### config.mk
export PLATFORM = asap7
export DESIGN_NAME = mac_vector_unit
export DESIGN_NICKNAME = d
export VERILOG_FILES = /design/src/rtl/mac_vector_unit_pkg.sv /design/src/rtl/mac_adder_tree.sv /design/src/rtl/mac_vector_unit.sv
export SDC_FILE = /design/constraint.sdc
export NUM_CORES = 1
export LEC_CHECK = 0
export BUFFER_PORTS_ARGS = -buffer_cell BUFx2_ASAP7_75t_R
export CAP_MARGIN = 25
export CORE_MARGIN = 1
export CORE_UTILIZATION = 30
export CORNER = WC
export CTS_CLUSTER_DIAMETER = 5
export DETAILED_ROUTE_END_ITERATION = 12
export PLACE_DENSITY = 0.48
export RECOVER_POWER = 100
export SYNTH_ARGS = -nofsm -noshare
export SYNTH_HDL_FRONTEND = slang
export SYNTH_SLANG_ARGS = --single-unit
export TNS_END_PERCENT = 10
### constraint.sdc
# times in ps, capacitances in fF
create_clock -name clk -period 1128 [get_ports clk]
set_input_delay 56.4 -clock clk [delete_from_list [all_inputs] [get_ports clk]]
set_output_delay 56.4 -clock clk [all_outputs]
set_load 1 [all_outputs]
### src/rtl/mac_vector_unit_pkg.sv
// Shared types for the vector MAC: FSM state encoding used by the top level.
package mac_vector_unit_pkg;

  typedef enum logic [1:0] {
    ST_IDLE  = 2'd0,
    ST_ACCUM = 2'd1,
    ST_DRAIN = 2'd2,
    ST_OUT   = 2'd3
  } state_t;

endpackage

### src/rtl/mac_adder_tree.sv
// Combinational balanced adder tree: LANES signed terms reduced to one sum that grows
// by log2(LANES) bits, so the reduction can never overflow.
module mac_adder_tree #(
  parameter int LANES    = 4,
  parameter int IN_WIDTH = 16
) (
  input  logic [LANES*IN_WIDTH-1:0]                 terms,
  output logic signed [IN_WIDTH+$clog2(LANES)-1:0]  sum
);

  localparam int LEVELS = $clog2(LANES);
  localparam int SUM_W  = IN_WIDTH + LEVELS;

  for (genvar l = 0; l <= LEVELS; l++) begin : g_lvl
    logic signed [SUM_W-1:0] node [LANES >> l];
    if (l == 0) begin : g_leaf
      for (genvar i = 0; i < LANES; i++) begin : g_in
        assign node[i] = SUM_W'($signed(terms[i*IN_WIDTH +: IN_WIDTH]));
      end
    end else begin : g_add
      for (genvar i = 0; i < (LANES >> l); i++) begin : g_pair
        assign node[i] = g_lvl[l-1].node[2*i] + g_lvl[l-1].node[2*i+1];
      end
    end
  end

  assign sum = g_lvl[LEVELS].node[0];

endmodule

### src/rtl/mac_vector_unit.sv
// Vector MAC: LANES products per beat, S1 product register, adder tree, S2 accumulator,
// then bias / ReLU / shift / saturate into a held output with valid/ready handshakes.
module mac_vector_unit
  import mac_vector_unit_pkg::*;
#(
  parameter int LANES      = 4,
  parameter int DATA_WIDTH = 8,
  parameter int ACC_WIDTH  = 32,
  parameter int OUT_WIDTH  = 8,
  parameter int OUT_SHIFT  = 0,
  parameter int CNT_WIDTH  = 16
) (
  input  logic                          clk,
  input  logic                          reset_n,
  input  logic                          start,
  input  logic                          abort,
  input  logic [CNT_WIDTH-1:0]          vec_len,
  input  logic signed [ACC_WIDTH-1:0]   bias,
  input  logic                          relu_en,
  input  logic                          in_valid,
  output logic                          in_ready,
  input  logic [LANES*DATA_WIDTH-1:0]   weight_vec,
  input  logic [LANES*DATA_WIDTH-1:0]   input_vec,
  output logic                          out_valid,
  input  logic                          out_ready,
  output logic signed [OUT_WIDTH-1:0]   out_data,
  output logic signed [ACC_WIDTH-1:0]   acc_result,
  output logic                          sat_flag,
  output logic                          busy
);

  localparam int PROD_W = 2 * DATA_WIDTH;
  localparam int TREE_W = PROD_W + $clog2(LANES);
  localparam int SUM_W  = ACC_WIDTH + 1;
  localparam logic signed [SUM_W-1:0] OUT_MAX =
    {{(SUM_W-OUT_WIDTH+1){1'b0}}, {(OUT_WIDTH-1){1'b1}}};
  localparam logic signed [SUM_W-1:0] OUT_MIN = ~OUT_MAX;

  state_t                      state, state_next;
  logic [CNT_WIDTH-1:0]        beat_cnt, len_q;
  logic signed [ACC_WIDTH-1:0] bias_q, acc;
  logic                        relu_q;
  logic [LANES*PROD_W-1:0]     prod, s1_prod;
  logic                        s1_valid, drain_cnt;
  logic signed [TREE_W-1:0]    tree_sum;
  logic                        start_acc, beat, last_beat, drain_done, load_out;
  logic signed [SUM_W-1:0]     pp_sum, pp_relu, pp_shift;
  logic [OUT_WIDTH-1:0]        pp_out;
  logic                        pp_sat;

  assign in_ready  = (state == ST_ACCUM);
  assign out_valid = (state == ST_OUT);
  assign busy      = (state != ST_IDLE);

  // Abort wins over both start and an in-flight beat.
  assign start_acc  = (state == ST_IDLE) && start && !abort;
  assign beat       = in_valid && in_ready && !abort;
  assign last_beat  = beat && (beat_cnt == len_q - CNT_WIDTH'(1));
  // DRAIN counts its two cycles only once S1 is empty, so the last product is in acc.
  assign drain_done = (state == ST_DRAIN) && !s1_valid && drain_cnt;
  assign load_out   = drain_done && !abort;

  always_comb begin
    prod = '0;
    for (int i = 0; i < LANES; i++) begin
      prod[i*PROD_W +: PROD_W] = PROD_W'($signed(weight_vec[i*DATA_WIDTH +: DATA_WIDTH]))
                               * PROD_W'($signed(input_vec[i*DATA_WIDTH +: DATA_WIDTH]));
    end
  end

  mac_adder_tree #(
    .LANES    (LANES),
    .IN_WIDTH (PROD_W)
  ) u_tree (
    .terms (s1_prod),
    .sum   (tree_sum)
  );

  // NOTE: every variable gets a default before the case, so no path can infer a latch.
  always_comb begin
    state_next = state;
    unique case (state)
      ST_IDLE:  if (start_acc) state_next = (vec_len == '0) ? ST_DRAIN : ST_ACCUM;
      ST_ACCUM: if (last_beat) state_next = ST_DRAIN;
      ST_DRAIN: if (drain_done) state_next = ST_OUT;
      ST_OUT:   if (out_ready) state_next = ST_IDLE;
      default:  state_next = ST_IDLE;
    endcase
    if (abort && state != ST_IDLE) state_next = ST_IDLE;
  end

  // NOTE: sequential state uses non-blocking assignments so all registers update together.
  always_ff @(posedge clk or negedge reset_n) begin
    if (!reset_n) state <= ST_IDLE;
    else          state <= state_next;
  end

  always_comb begin
    pp_sum   = SUM_W'(acc) + SUM_W'(bias_q);
    pp_relu  = (relu_q && pp_sum[SUM_W-1]) ? '0 : pp_sum;
    pp_shift = pp_relu >>> OUT_SHIFT;
    pp_sat   = 1'b0;
    pp_out   = pp_shift[OUT_WIDTH-1:0];
    if (pp_shift > OUT_MAX) begin
      pp_out = OUT_MAX[OUT_WIDTH-1:0];
      pp_sat = 1'b1;
    end else if (pp_shift < OUT_MIN) begin
      pp_out = OUT_MIN[OUT_WIDTH-1:0];
      pp_sat = 1'b1;
    end
  end

  always_ff @(posedge clk or negedge reset_n) begin
    if (!reset_n) begin
      beat_cnt   <= '0;
      len_q      <= '0;
      bias_q     <= '0;
      relu_q     <= 1'b0;
      s1_prod    <= '0;
      s1_valid   <= 1'b0;
      drain_cnt  <= 1'b0;
      acc        <= '0;
      out_data   <= '0;
      acc_result <= '0;
      sat_flag   <= 1'b0;
    end else begin
      if (start_acc) begin
        len_q    <= vec_len;
        bias_q   <= bias;
        relu_q   <= relu_en;
        beat_cnt <= '0;
      end else if (beat) begin
        beat_cnt <= beat_cnt + CNT_WIDTH'(1);
      end

      s1_valid <= beat;
      if (beat) s1_prod <= prod;

      // Accumulation wraps modulo 2^ACC_WIDTH by design.
      if (start_acc)     acc <= '0;
      else if (s1_valid) acc <= acc + ACC_WIDTH'(tree_sum);

      drain_cnt <= (state == ST_DRAIN && !s1_valid && !abort) ? !drain_cnt : 1'b0;

      if (load_out) begin
        out_data   <= pp_out;
        acc_result <= acc;
        sat_flag   <= pp_sat;
      end else if (abort && state != ST_IDLE) begin
        sat_flag   <= 1'b0;
      end
    end
  end

endmodule

==> run_results.csv, run 1 <==
group,metric,value,unit
outcome,outcome,"complete, but fails checks",
outcome,violations,"max-slew violations",
global_routing,grt_pass1_vias,23100,
worst_setup_path,critPathKind,"flip-flop to flip-flop",
worst_setup_path,cp.arrival,1178,ps
cts,cts.clk_slew.worst_paths,15,ps
worst_setup_path,path_common_cell,"OA211x2",
floorplan,die_h,36.8,um
global_routing,grtUsageTotal,7.08,%
cts,cts_tree,"built",
timing,fin_skew,14.1,ps
detailed_routing,drc,0,
detailed_routing,drt_iter0_drc,615,
worst_setup_path,cp_slowest_cell,"DFFASRHQNx1",
floorplan,io_pins,163,
logic_synthesis,ys_seq_area_share,21.5,%
floorplan,die_area,1360,um2
timing,relSlewSlack,-52.2,%
global_routing,grt_pass1_wl,12500,um
logic_synthesis,ys_top_cells_by_area,"DFFASRHQNx1 21%, FAx1 15%, XNOR2x2 8.0%, INVx1 6.7%, XOR2x2 6.3%",
placed_design,gp_congestion,0.557,
timing,hold_violations,0,
cells_and_area,area_growth_syn_to_layout,13.2,%
logic_synthesis,async_flop_share,100,%
floorplan,core_area,1200,um2
cells_and_area,multiInputGateArea,249,um2
cells_and_area,drive_gt1_share,41.6,%
logic_synthesis,ys_ff_latch,206,
floorplan,start_util,30.3,%
placed_design,dp_hpwl,6450,um
worst_setup_path,startpoint_type,"flip-flop",
cts,worstSkewPairLatency,137,ps
run,cap_viol_max_count,0,
floorplan,chipWidth,36.8,um
cts,cts_buffers,44,
timing,fin_crit,1085,ps
worst_setup_path,cp_num_buf_inv,4,
global_routing,overflow,0,
timing,max_freq,922,MHz
hold_path,hold_path_class,"primary input to flip-flop",
timing,fin_crit_sh,96.2,%
logic_synthesis,synthFlopType,"DFFASRHQNx1",
logic_synthesis,synth_warnings,1,
cells_and_area,final_nets,3725,
logic_synthesis,synth_top_area_share,21.5,%
worst_setup_path,worst_path_largest_cell_delay,92,ps
logic_synthesis,yosysUniqueCellTypes,43,
cts,cts_sinks,206,
cells_and_area,fillCellCount,5967,
worst_setup_path,r2r.worst_path.cells,18,
cts,cts-root-buf,"BUFx8",
logic_synthesis,synthCells,2923,
worst_setup_path,crit_fanout,4,
cells_and_area,n_antenna_cell,0,
timing,worst_pin_slew,487,ps
logic_synthesis,syn_area,364,um2
timing,drv_slew,277,
logic_synthesis,synth_top_area_cell,"DFFASRHQNx1",
cts,cts.path.max_buffers,3,
detailed_routing,wl_per_cell,2.17,um
timing,setup_violations,0,
timing,fin_setup_tns,0,ps
worst_setup_path,crit_path_end_kind,"flip-flop",
placed_design,port-buffer-count,162,
floorplan,core.rowCount,128,
detailed_routing,via_per_inst,6.68,
worst_setup_path,path_depth,18,
global_routing,grt_max_degree,70,
detailed_routing,first_pass_iters,4,
hold_path,hold_depth,3,
logic_synthesis,avgSynthCellArea,0.124,um2
detailed_routing,routed_wl,8010,um
worst_setup_path,cp_cell_sequence,"INVx1 -> FAx1 -> INVx1 -> FAx1 -> INVx1 -> FAx1 -> BUFx3 -> XNOR2x2 -> OR5x1 -> AO21x1 -> OA21x2 -> OA211x2 -> OA211x2 -> OA211x2 -> OR4x1 -> OA211x2 -> XNOR2x2 -> OA211x2",
detailed_routing,postRouteAntennaNets,0,
detailed_routing,vias,24600,
worst_setup_path,cp_top_family,"compound AO/OA/AOI/OAI gates",
cts,htree_levels,2,
worst_setup_path,required,1221,ps
cells_and_area,seq_area,78.1,um2
## cells by family after synthesis
group,synth area share (%)
other cells,0.0120
flops,21.5
fa+ha+maj,19.9
compound gates,13.0
xor+xnor,14.5
buf+inv,10.0
simple gates,21.1
## worst register-to-register path: stages, from the launching register on
cell and delay, ps:
DFFASRHQNx1 92, INVx1 40, FAx1 68, INVx1 27, FAx1 62, INVx1 30
FAx1 86, BUFx3 47, XNOR2x2 53, OR5x1 78, AO21x1 39, OA21x2 44
OA211x2 58, OA211x2 59, OA211x2 63, OR4x1 59, OA211x2 55, XNOR2x2 44
OA211x2 36
## stage by stage
stage	instances	hold slack, ps	util, %	setup slack [ps]	instance area, um2
2_1_floorplan	3128	28.2	-	17.5	373
3_3_place_gp	3501	85.3	32.1	21.8	386
3_5_place_dp	3501	86.6	32.1	19.4	386
4_1_cts	3681	0.0724	34.2	7.98	412
5_1_grt	3690	0.401	34.3	-0.496	412
6_report	3690	4.93	34.3	43.1	412
## placed cells by master, fill, tap and decap left out, types with 21 or more instances in the layout
| cell | count |
|---|---|
| OR3x1 | 44 |
| OR2x2 | 56 |
| MAJx2 | 131 |
| INVx1 | 550 |
| NAND2x1 | 237 |
| AO21x1 | 116 |
| NOR2x1 | 88 |
| FAx1 | 270 |
| DFFASRHQNx1 | 206 |
| XNOR2x2 | 182 |
| BUFx16f | 40 |
| AND4x1 | 44 |
| XOR2x2 | 143 |
| AND2x2 | 252 |
| OA21x2 | 131 |
| OA211x2 | 64 |
| BUFx2 | 328 |
| OAI22x1 | 21 |
| OR4x1 | 22 |
| TIEHIx1 | 206 |
| AND3x1 | 71 |
## routing by layer
metal,GRT usage (%),wire [um],share of wire [%],up-vias
M7,0,0,0,-
M6,0,0,0,0
M5,1.06,159,2.0,0
M4,1.26,441,5.5,151
M3,14.5,3980,50,783
M2,17.6,3430,43,14500
M1,-,-,-,9210
## what timing repair did
item	4_1_cts	5_1_grt
endpoints found under the hold margin	122	7
hold buffers	101	7
setup endpoints to repair	0	8
setup buffers	0	2
## Yosys cell counts (3+ instances only)
library cell,n
OR4x1,22
OR3x1,44
NOR3x1,5
OA22x2,16
AND2x2,252
XNOR2x1,3
AND4x1,44
NAND3x1,6
AND3x1,71
OA211x2,64
OR2x2,56
AOI211x1,8
XNOR2x2,182
AO21x1,116
NAND2x1,237
OA31x2,4
OA21x2,131
OAI21x1,14
BUFx2,160
INVx1,554
FAx1,270
AND5x1,12
AO32x1,4
MAJx2,131
OR5x1,11
OAI22x1,21
AOI21x1,11
XOR2x2,143
AO31x2,4
BUFx3,4
NOR2x1,88
AO221x1,9
OA221x2,3
AO211x2,4
AOI22x1,4
AO22x1,3
DFFASRHQNx1,206
## sequential cells by signal, summed over array words and instances (netlist names)
| signal | cells |
|---|---|
| s1_valid | 1 |
| drain_cnt | 1 |
| acc | 32 |
| len_q | 16 |
| state | 2 |
| relu_q | 1 |
| out_data | 8 |
| bias_q | 32 |
| s1_prod | 64 |
| sat_flag | 1 |
| acc_result | 32 |
| beat_cnt | 16 |
## path summary, 6_finish.rpt
| kind | from | end | slack, ps |
|---|---|---|---|
| min | weight_vec[24] | s1_prod[48] | 5 |
| min reg2reg | s1_prod[49] | s1_prod[49] | 86 |
| min in group asynchronous | reset_n | acc[16] | 48 |
| max in group asynchronous | reset_n | s1_prod[51] | 905 |
| max reg2reg | acc[2] | acc[28] | 43 |
| max | acc[2] | acc[28] | 43 |
## layout make-up
class,instances,share of cell area [%]
multi-input combinational,1997,60.5
sequential,206,19.0
inverter,554,5.90
timing repair buffer,327,5.81
clock buffer,59,3.90
tap,321,2.27
tie,206,2.19
clock inverter,20,0.467
Power of run 1 is left out: the tool's default activity adds up to more than one toggle a clock period on the data nets, which glitch-free logic cannot reach.
==> run 2: changes to the inputs <==
- ABC_AREA: default -> 1
==> run_results.csv, run 2 <==
group,metric,value,unit
worst_setup_path,cp.arrival,1103,ps
timing,worst_pin_slew,531,ps
worst_setup_path,critPathKind,"flip-flop to flip-flop",
logic_synthesis,synth_top_area_share,20.7,%
placed_design,port-buffer-count,162,
logic_synthesis,yosysMostFrequentCell,"INVx1",
worst_setup_path,cp_cell_sequence,"INVx1 -> FAx1 -> INVx1 -> FAx1 -> INVx1 -> FAx1 -> FAx1 -> NAND2x1 -> AOI22x1 -> AOI21x1 -> OAI21x1 -> AOI21x1 -> INVx1 -> AO21x1 -> AO21x1 -> AO21x1 -> XNOR2x2 -> OAI22x1",
floorplan,start_util,30.3,%
global_routing,grt_use_m4,1.04,%
worst_setup_path,crit_path_end_kind,"flip-flop",
worst_setup_path,cp_slowest_cell,"FAx1",
timing,hold_violations,0,
cells_and_area,largest_register_ffs,64,
cts,cts_buffers,43,
logic_synthesis,ys_top_cells_by_count,"736 x INVx1, 330 x NOR2x1, 275 x AND2x2",
timing,hold_slack,5.22,ps
global_routing,grt_max_degree,62,
detailed_routing,postRouteAntennaNets,0,
cells_and_area,mostFrequentLayoutCells,"732 x INVx1, 330 x NOR2x1, 311 x BUFx2, 275 x AND2x2, 274 x AO21x1",
cells_and_area,multiInputGateArea,256,um2
cells_and_area,fillCellCount,6409,
logic_synthesis,async_flop_share,100,%
floorplan,core.rowCount,130,
outcome,violations,"max-slew violations",
detailed_routing,routed_wl,8230,um
cells_and_area,drive_gt1_share,28.2,%
cts,cts_sinks,206,
global_routing,grt_pass1_vias,24600,
detailed_routing,dr_wl_m4,391,um
detailed_routing,drt-m2-wl,3520,um
cells_and_area,postLayoutCoreUtil,34.2,%
worst_setup_path,startpoint_type,"flip-flop",
detailed_routing,first_pass_iters,4,
logic_synthesis,synthCells,3243,
cells_and_area,seq_area,78.1,um2
outcome,outcome,"complete, but fails checks",
floorplan,die_area,1400,um2
logic_synthesis,synthFlopType,"DFFASRHQNx1",
global_routing,use_m3,14.9,%
timing,fin_crit,1018,ps
logic_synthesis,avgSynthCellArea,0.116,um2
cts,cts.path.max_buffers,3,
hold_path,hold_path_class,"primary input to flip-flop",
detailed_routing,wl_per_cell,2.04,um
worst_setup_path,required,1213,ps
timing,relSlewSlack,-66.0,%
cts,cts-root-buf,"BUFx8",
detailed_routing,drc,0,
logic_synthesis,ys_top_cells_by_area,"DFFASRHQNx1 21%, FAx1 15%, INVx1 8.5%, XOR2x2 7.9%, NOR2x1 7.7%",
placed_design,dp_hpwl,6950,um
cts,cts.clk_slew.worst_paths,15,ps
worst_setup_path,worst_path_largest_cell_delay,147,ps
cells_and_area,final_common_cell,"INVx1",
global_routing,grt_pass1_wl,12900,um
worst_setup_path,crit_fanout,4,
timing,setup_violations,0,
timing,max_freq,983,MHz
placed_design,dpl_cell_area,399,um2
global_routing,busiest_layer,"M2",
timing,fin_skew,15.7,ps
logic_synthesis,syn_area,377,um2
cells_and_area,n_antenna_cell,0,
timing,fin_setup_tns,0,ps
logic_synthesis,ys_ff_latch,206,
floorplan,die_h,37.4,um
cells_and_area,fin_area,425,um2
placed_design,gp_congestion,0.563,
worst_setup_path,cp_num_buf_inv,4,
floorplan,io_pins,163,
logic_synthesis,ys_seq_area_share,20.7,%
global_routing,overflow,0,
run,cap_viol_max_count,0,
detailed_routing,via_per_inst,6.34,
cts,htree_levels,2,
cells_and_area,final_nets,4067,
floorplan,core_area,1240,um2
logic_synthesis,synth_top_area_cell,"DFFASRHQNx1",
timing,rsz0062_at_grt,"false",
global_routing,grtUsageTotal,7.15,%
detailed_routing,dr_wl_m3,4140,um
logic_synthesis,synth_warnings,1,
detailed_routing,drt_iter0_drc,564,
cts,cts_tree,"built",
cells_and_area,area_growth_syn_to_layout,12.8,%
logic_synthesis,yosysUniqueCellTypes,42,
detailed_routing,vias,25600,
timing,fin_crit_sh,90.2,%
cells_and_area,regMostFlops,"s1_prod",
global_routing,grtUsagem2,17.6,%
floorplan,chipWidth,37.4,um
cts,worstSkewPairLatency,136,ps
worst_setup_path,cp_top_family,"adder cells",
timing,drv_slew,314,
[run 2: changes by cell type in the layout (fill, tap and decap cells not counted), sizes merged, moves of 30 or more]
cell,change
OR3,-30
MAJ,-101
OAI21,+70
XOR2,+46
AO22,+31
XNOR2,-124
OA21,-77
INV,+192
AOI21,+86
OR2,-38
NOR2,+251
AND4,-43
AO21,+158
OA211,-60
[run 2: layout make-up]
class	count	share of cell area, %
flip-flops and latches	206	18.4
clock inverters	17	0.364
well taps	326	2.24
inverters	749	7.77
tie cells	206	2.12
clock buffers	58	3.59
multi-input cells	2164	60.2
repair buffers	308	5.31
[run 2: cell families after synthesis]
group	Yosys count	share of synthesized area, %
and+or+nand+nor	1016	24.9
buffers and inverters	872	11.3
AOI/OAI and AO/OA	598	16.7
adders and majority gates	300	15.7
xor gates and xnor gates	250	10.7
DFF	206	20.7
other	1	0.0116
[run 2: path summary, 6_finish.rpt]
| kind | start | endpoint | slack [ps] | cells past startpoint |
|---|---|---|---|---|
| max | acc[2] | acc[29] | 110 | 18 |
| min | weight_vec[16] | s1_prod[32] | 5 | 3 |
| max reg2reg | acc[2] | acc[29] | 110 | 18 |
| min reg2reg | s1_prod[19] | s1_prod[19] | 84 | 1 |
| max in group asynchronous | reset_n | s1_prod[45] | 780 | 5 |
| min in group asynchronous | reset_n | acc_result[30] | 84 | 4 |
[run 2: worst min-delay path: stages]
cell and delay [ps]:
BUFx2 40, AND3x1 35, AO21x1 28
[run 2: layer usage]
metal | up-vias | part of all wire (%)
M1 | 9904 | -
M7 | - | 0
M4 | 144 | 4.7
M5 | 0 | 2.1
M3 | 790 | 50
M2 | 14700 | 43
M6 | 0 | 0
[run 2: stage by stage]
step / std cells / worst slack [ps]
2_1_floorplan: 3448 / 4.81
3_3_place_gp: 3834 / 114
3_5_place_dp: 3834 / 99.0
4_1_cts: 4033 / 109
5_1_grt: 4034 / 63.1
6_report: 4034 / 110
[run 2: repair_timing]
item                      in CTS  in global routing
hold endpoints to repair     114                  1
setup buffers                  0                  0
hold buffers                 124                  1
Power of run 2 is left out for the same reason.
==> run 3: changes to the inputs <==
- SYNTH_HIERARCHICAL: default -> 1
- SYNTH_MINIMUM_KEEP_SIZE: default -> 0
==> run_results.csv, run 3 <==
group,metric,value,unit
outcome,outcome,"complete, but fails checks",
outcome,violations,"max-slew violations",
worst_setup_path,crit_path_end_kind,"flip-flop",
logic_synthesis,synthSimpleGateAreaFrac,26.9,%
timing,rsz0062_at_grt,"false",
global_routing,overflow,0,
timing,drv_slew,348,
detailed_routing,postRouteAntennaNets,0,
floorplan,io_pins,163,
global_routing,grt_pass1_wl,12800,um
logic_synthesis,yosysUniqueCellTypes,43,
logic_synthesis,ys_ff_latch,206,
logic_synthesis,synth_fa_ha_area_share,12.1,%
detailed_routing,dr_wl_m4,423,um
detailed_routing,dr_wl_m3,4060,um
logic_synthesis,synthFlopType,"DFFASRHQNx1",
floorplan,core.rowCount,131,
logic_synthesis,synthCells,3246,
placed_design,port-buffer-count,162,
timing,relSlewSlack,-42.2,%
logic_synthesis,synth_warnings,33,
run,cap_viol_max_count,0,
timing,setup_violations,0,
placed_design,gp_congestion,0.549,
logic_synthesis,ys_top_cells_by_area,"DFFASRHQNx1 21%, FAx1 11%, NOR2x1 8.0%, XOR2x2 7.7%, INVx1 7.4%",
cells_and_area,drive_gt1_share,30.2,%
cells_and_area,final_cells,4048,
logic_synthesis,ys_seq_area_share,20.6,%
global_routing,grt_pass1_vias,24600,
cells_and_area,fillCellCount,6441,
timing,worst_pin_slew,455,ps
floorplan,die_h,37.5,um
logic_synthesis,synth_top_area_share,20.6,%
logic_synthesis,synth_top_area_cell,"DFFASRHQNx1",
cells_and_area,final_nets,4010,
logic_synthesis,yosysMostFrequentCell,"INVx1",
timing,fin_crit,1092,ps
detailed_routing,vias,25400,
timing,hold_violations,0,
detailed_routing,first_pass_iters,3,
cts,cts-root-buf,"BUFx8",
placed_design,dp_hpwl,6730,um
detailed_routing,drc,0,
floorplan,chipWidth,37.5,um
logic_synthesis,syn_area,379,um2
detailed_routing,routed_wl,8050,um
detailed_routing,drt-m2-wl,3410,um
worst_setup_path,critPathKind,"flip-flop to flip-flop",
hold_path,hold_path_class,"primary input to flip-flop",
cts,worstSkewPairLatency,137,ps
cells_and_area,multiInputGateArea,261,um2
logic_synthesis,synth_compound_area_share,17.7,%
floorplan,start_util,30.2,%
cells_and_area,regMostFlops,"s1_prod",
cts,cts_buffers,43,
cells_and_area,largest_register_ffs,64,
worst_setup_path,cp.arrival,1178,ps
cts,cts_tree,"built",
detailed_routing,drt_iter0_drc,459,
cts,cts.clk_slew.worst_paths,16,ps
timing,fin_crit_sh,96.8,%
worst_setup_path,crit_fanout,11,
detailed_routing,wl_per_cell,1.99,um
cells_and_area,mostFrequentLayoutCells,"646 x INVx1, 347 x NOR2x1, 320 x BUFx2, 281 x AND2x2, 250 x NAND2x1",
logic_synthesis,ys_top_cells_by_count,"643 x INVx1, 347 x NOR2x1, 281 x AND2x2",
logic_synthesis,synth_xor_area_share,12.2,%
cts,cts_sinks,206,
floorplan,die_area,1410,um2
worst_setup_path,startpoint_type,"flip-flop",
detailed_routing,via_per_inst,6.27,
detailed_routing,top_layer_used,"M5",
cells_and_area,area_growth_syn_to_layout,12.8,%
logic_synthesis,avgSynthCellArea,0.117,um2
floorplan,core_area,1250,um2
cells_and_area,final_common_cell,"INVx1",
logic_synthesis,synth_comb_area_leader,"simple AND/OR/NAND/NOR gates",
logic_synthesis,async_flop_share,100,%
placed_design,post-place-cells,3831,
timing,max_freq,916,MHz
worst_setup_path,required,1214,ps
cells_and_area,n_antenna_cell,0,
cts,htree_levels,2,
global_routing,grt_max_degree,60,
cells_and_area,seq_area,78.1,um2
cts,cts.path.max_buffers,3,
timing,fin_setup_tns,0,ps
timing,fin_skew,15.1,ps
global_routing,grtUsageTotal,6.98,%
## run 3: logic make-up (layout without fill, tap and decap cells)
family	after synthesis	in the layout
simple gates	1094	1094
buf+inv	793	1062
compound gates	630	630
xor+xnor	287	287
fa+ha+maj	235	235
flops	206	206
other cells	1	206
## run 3: layout make-up
cell class / instances / share of cell area, %
multi-input cells: 2246 / 61.0
flip-flops and latches: 206 / 18.3
inverters: 665 / 6.88
repair buffers: 319 / 5.44
clock buffers: 54 / 3.51
well taps: 328 / 2.24
tie cells: 206 / 2.11
clock inverters: 24 / 0.576
## run 3: worst paths after layout
check                      depth (start not counted)         from  slack, ps          end
max                                               22  s1_prod[17]         36      acc[27]
min                                                3     in_valid          9     s1_valid
max reg2reg                                       22  s1_prod[17]         36      acc[27]
min reg2reg                                        1  s1_prod[35]         84  s1_prod[35]
max in group asynchronous                          4      reset_n        906       acc[7]
min in group asynchronous                          4      reset_n        103   bias_q[31]
## run 3: per-layer routing
metal / GRT usage [%] / vias to the layer above
M6: 0 / 0
M4: 1.47 / 150
M5: 1.02 / 0
M2: 16.7 / 14400
M7: 0 / -
M1: - / 10200
M3: 14.6 / 655
## run 3: through the flow
| step | hold slack [ps] | instance area (um2) | worst slack (ps) | utilization (%) |
|---|---|---|---|---|
| 3_3_place_gp | 82.7 | 401 | 18.6 | 31.9 |
| 2_1_floorplan | 28.2 | 388 | 106 | - |
| 4_1_cts | 0.659 | 428 | 0.0184 | 34.1 |
| 3_5_place_dp | 83.1 | 401 | 10.8 | 31.9 |
| 5_1_grt | 1.36 | 428 | 0.876 | 34.1 |
| 6_report | 9.20 | 428 | 36.3 | 34.1 |
## run 3: what timing repair did
item,in CTS,in global routing
setup endpoints to repair,0,8
hold buffers,130,5
endpoints found under the hold margin,111,5
setup buffers,0,4
## run 3: worst max-delay path: stages, from the launching register on
cell and delay (ps):
DFFASRHQNx1 83, INVx1 32, FAx1 100, FAx1 99, BUFx3 42, NAND2x2 24
FAx1 38, AO21x1 40, AO21x1 48, AND2x2 41, OAI21x1 21, NOR2x1 24
OAI21x1 47, BUFx2 79, XNOR2x2 60, AND2x2 42, NAND2x1 21, OA211x2 53
OAI21x1 20, NAND2x1 27, NAND2x1 22, XNOR2x2 55, OAI22x1 20
Power of run 3 is left out for the same reason.
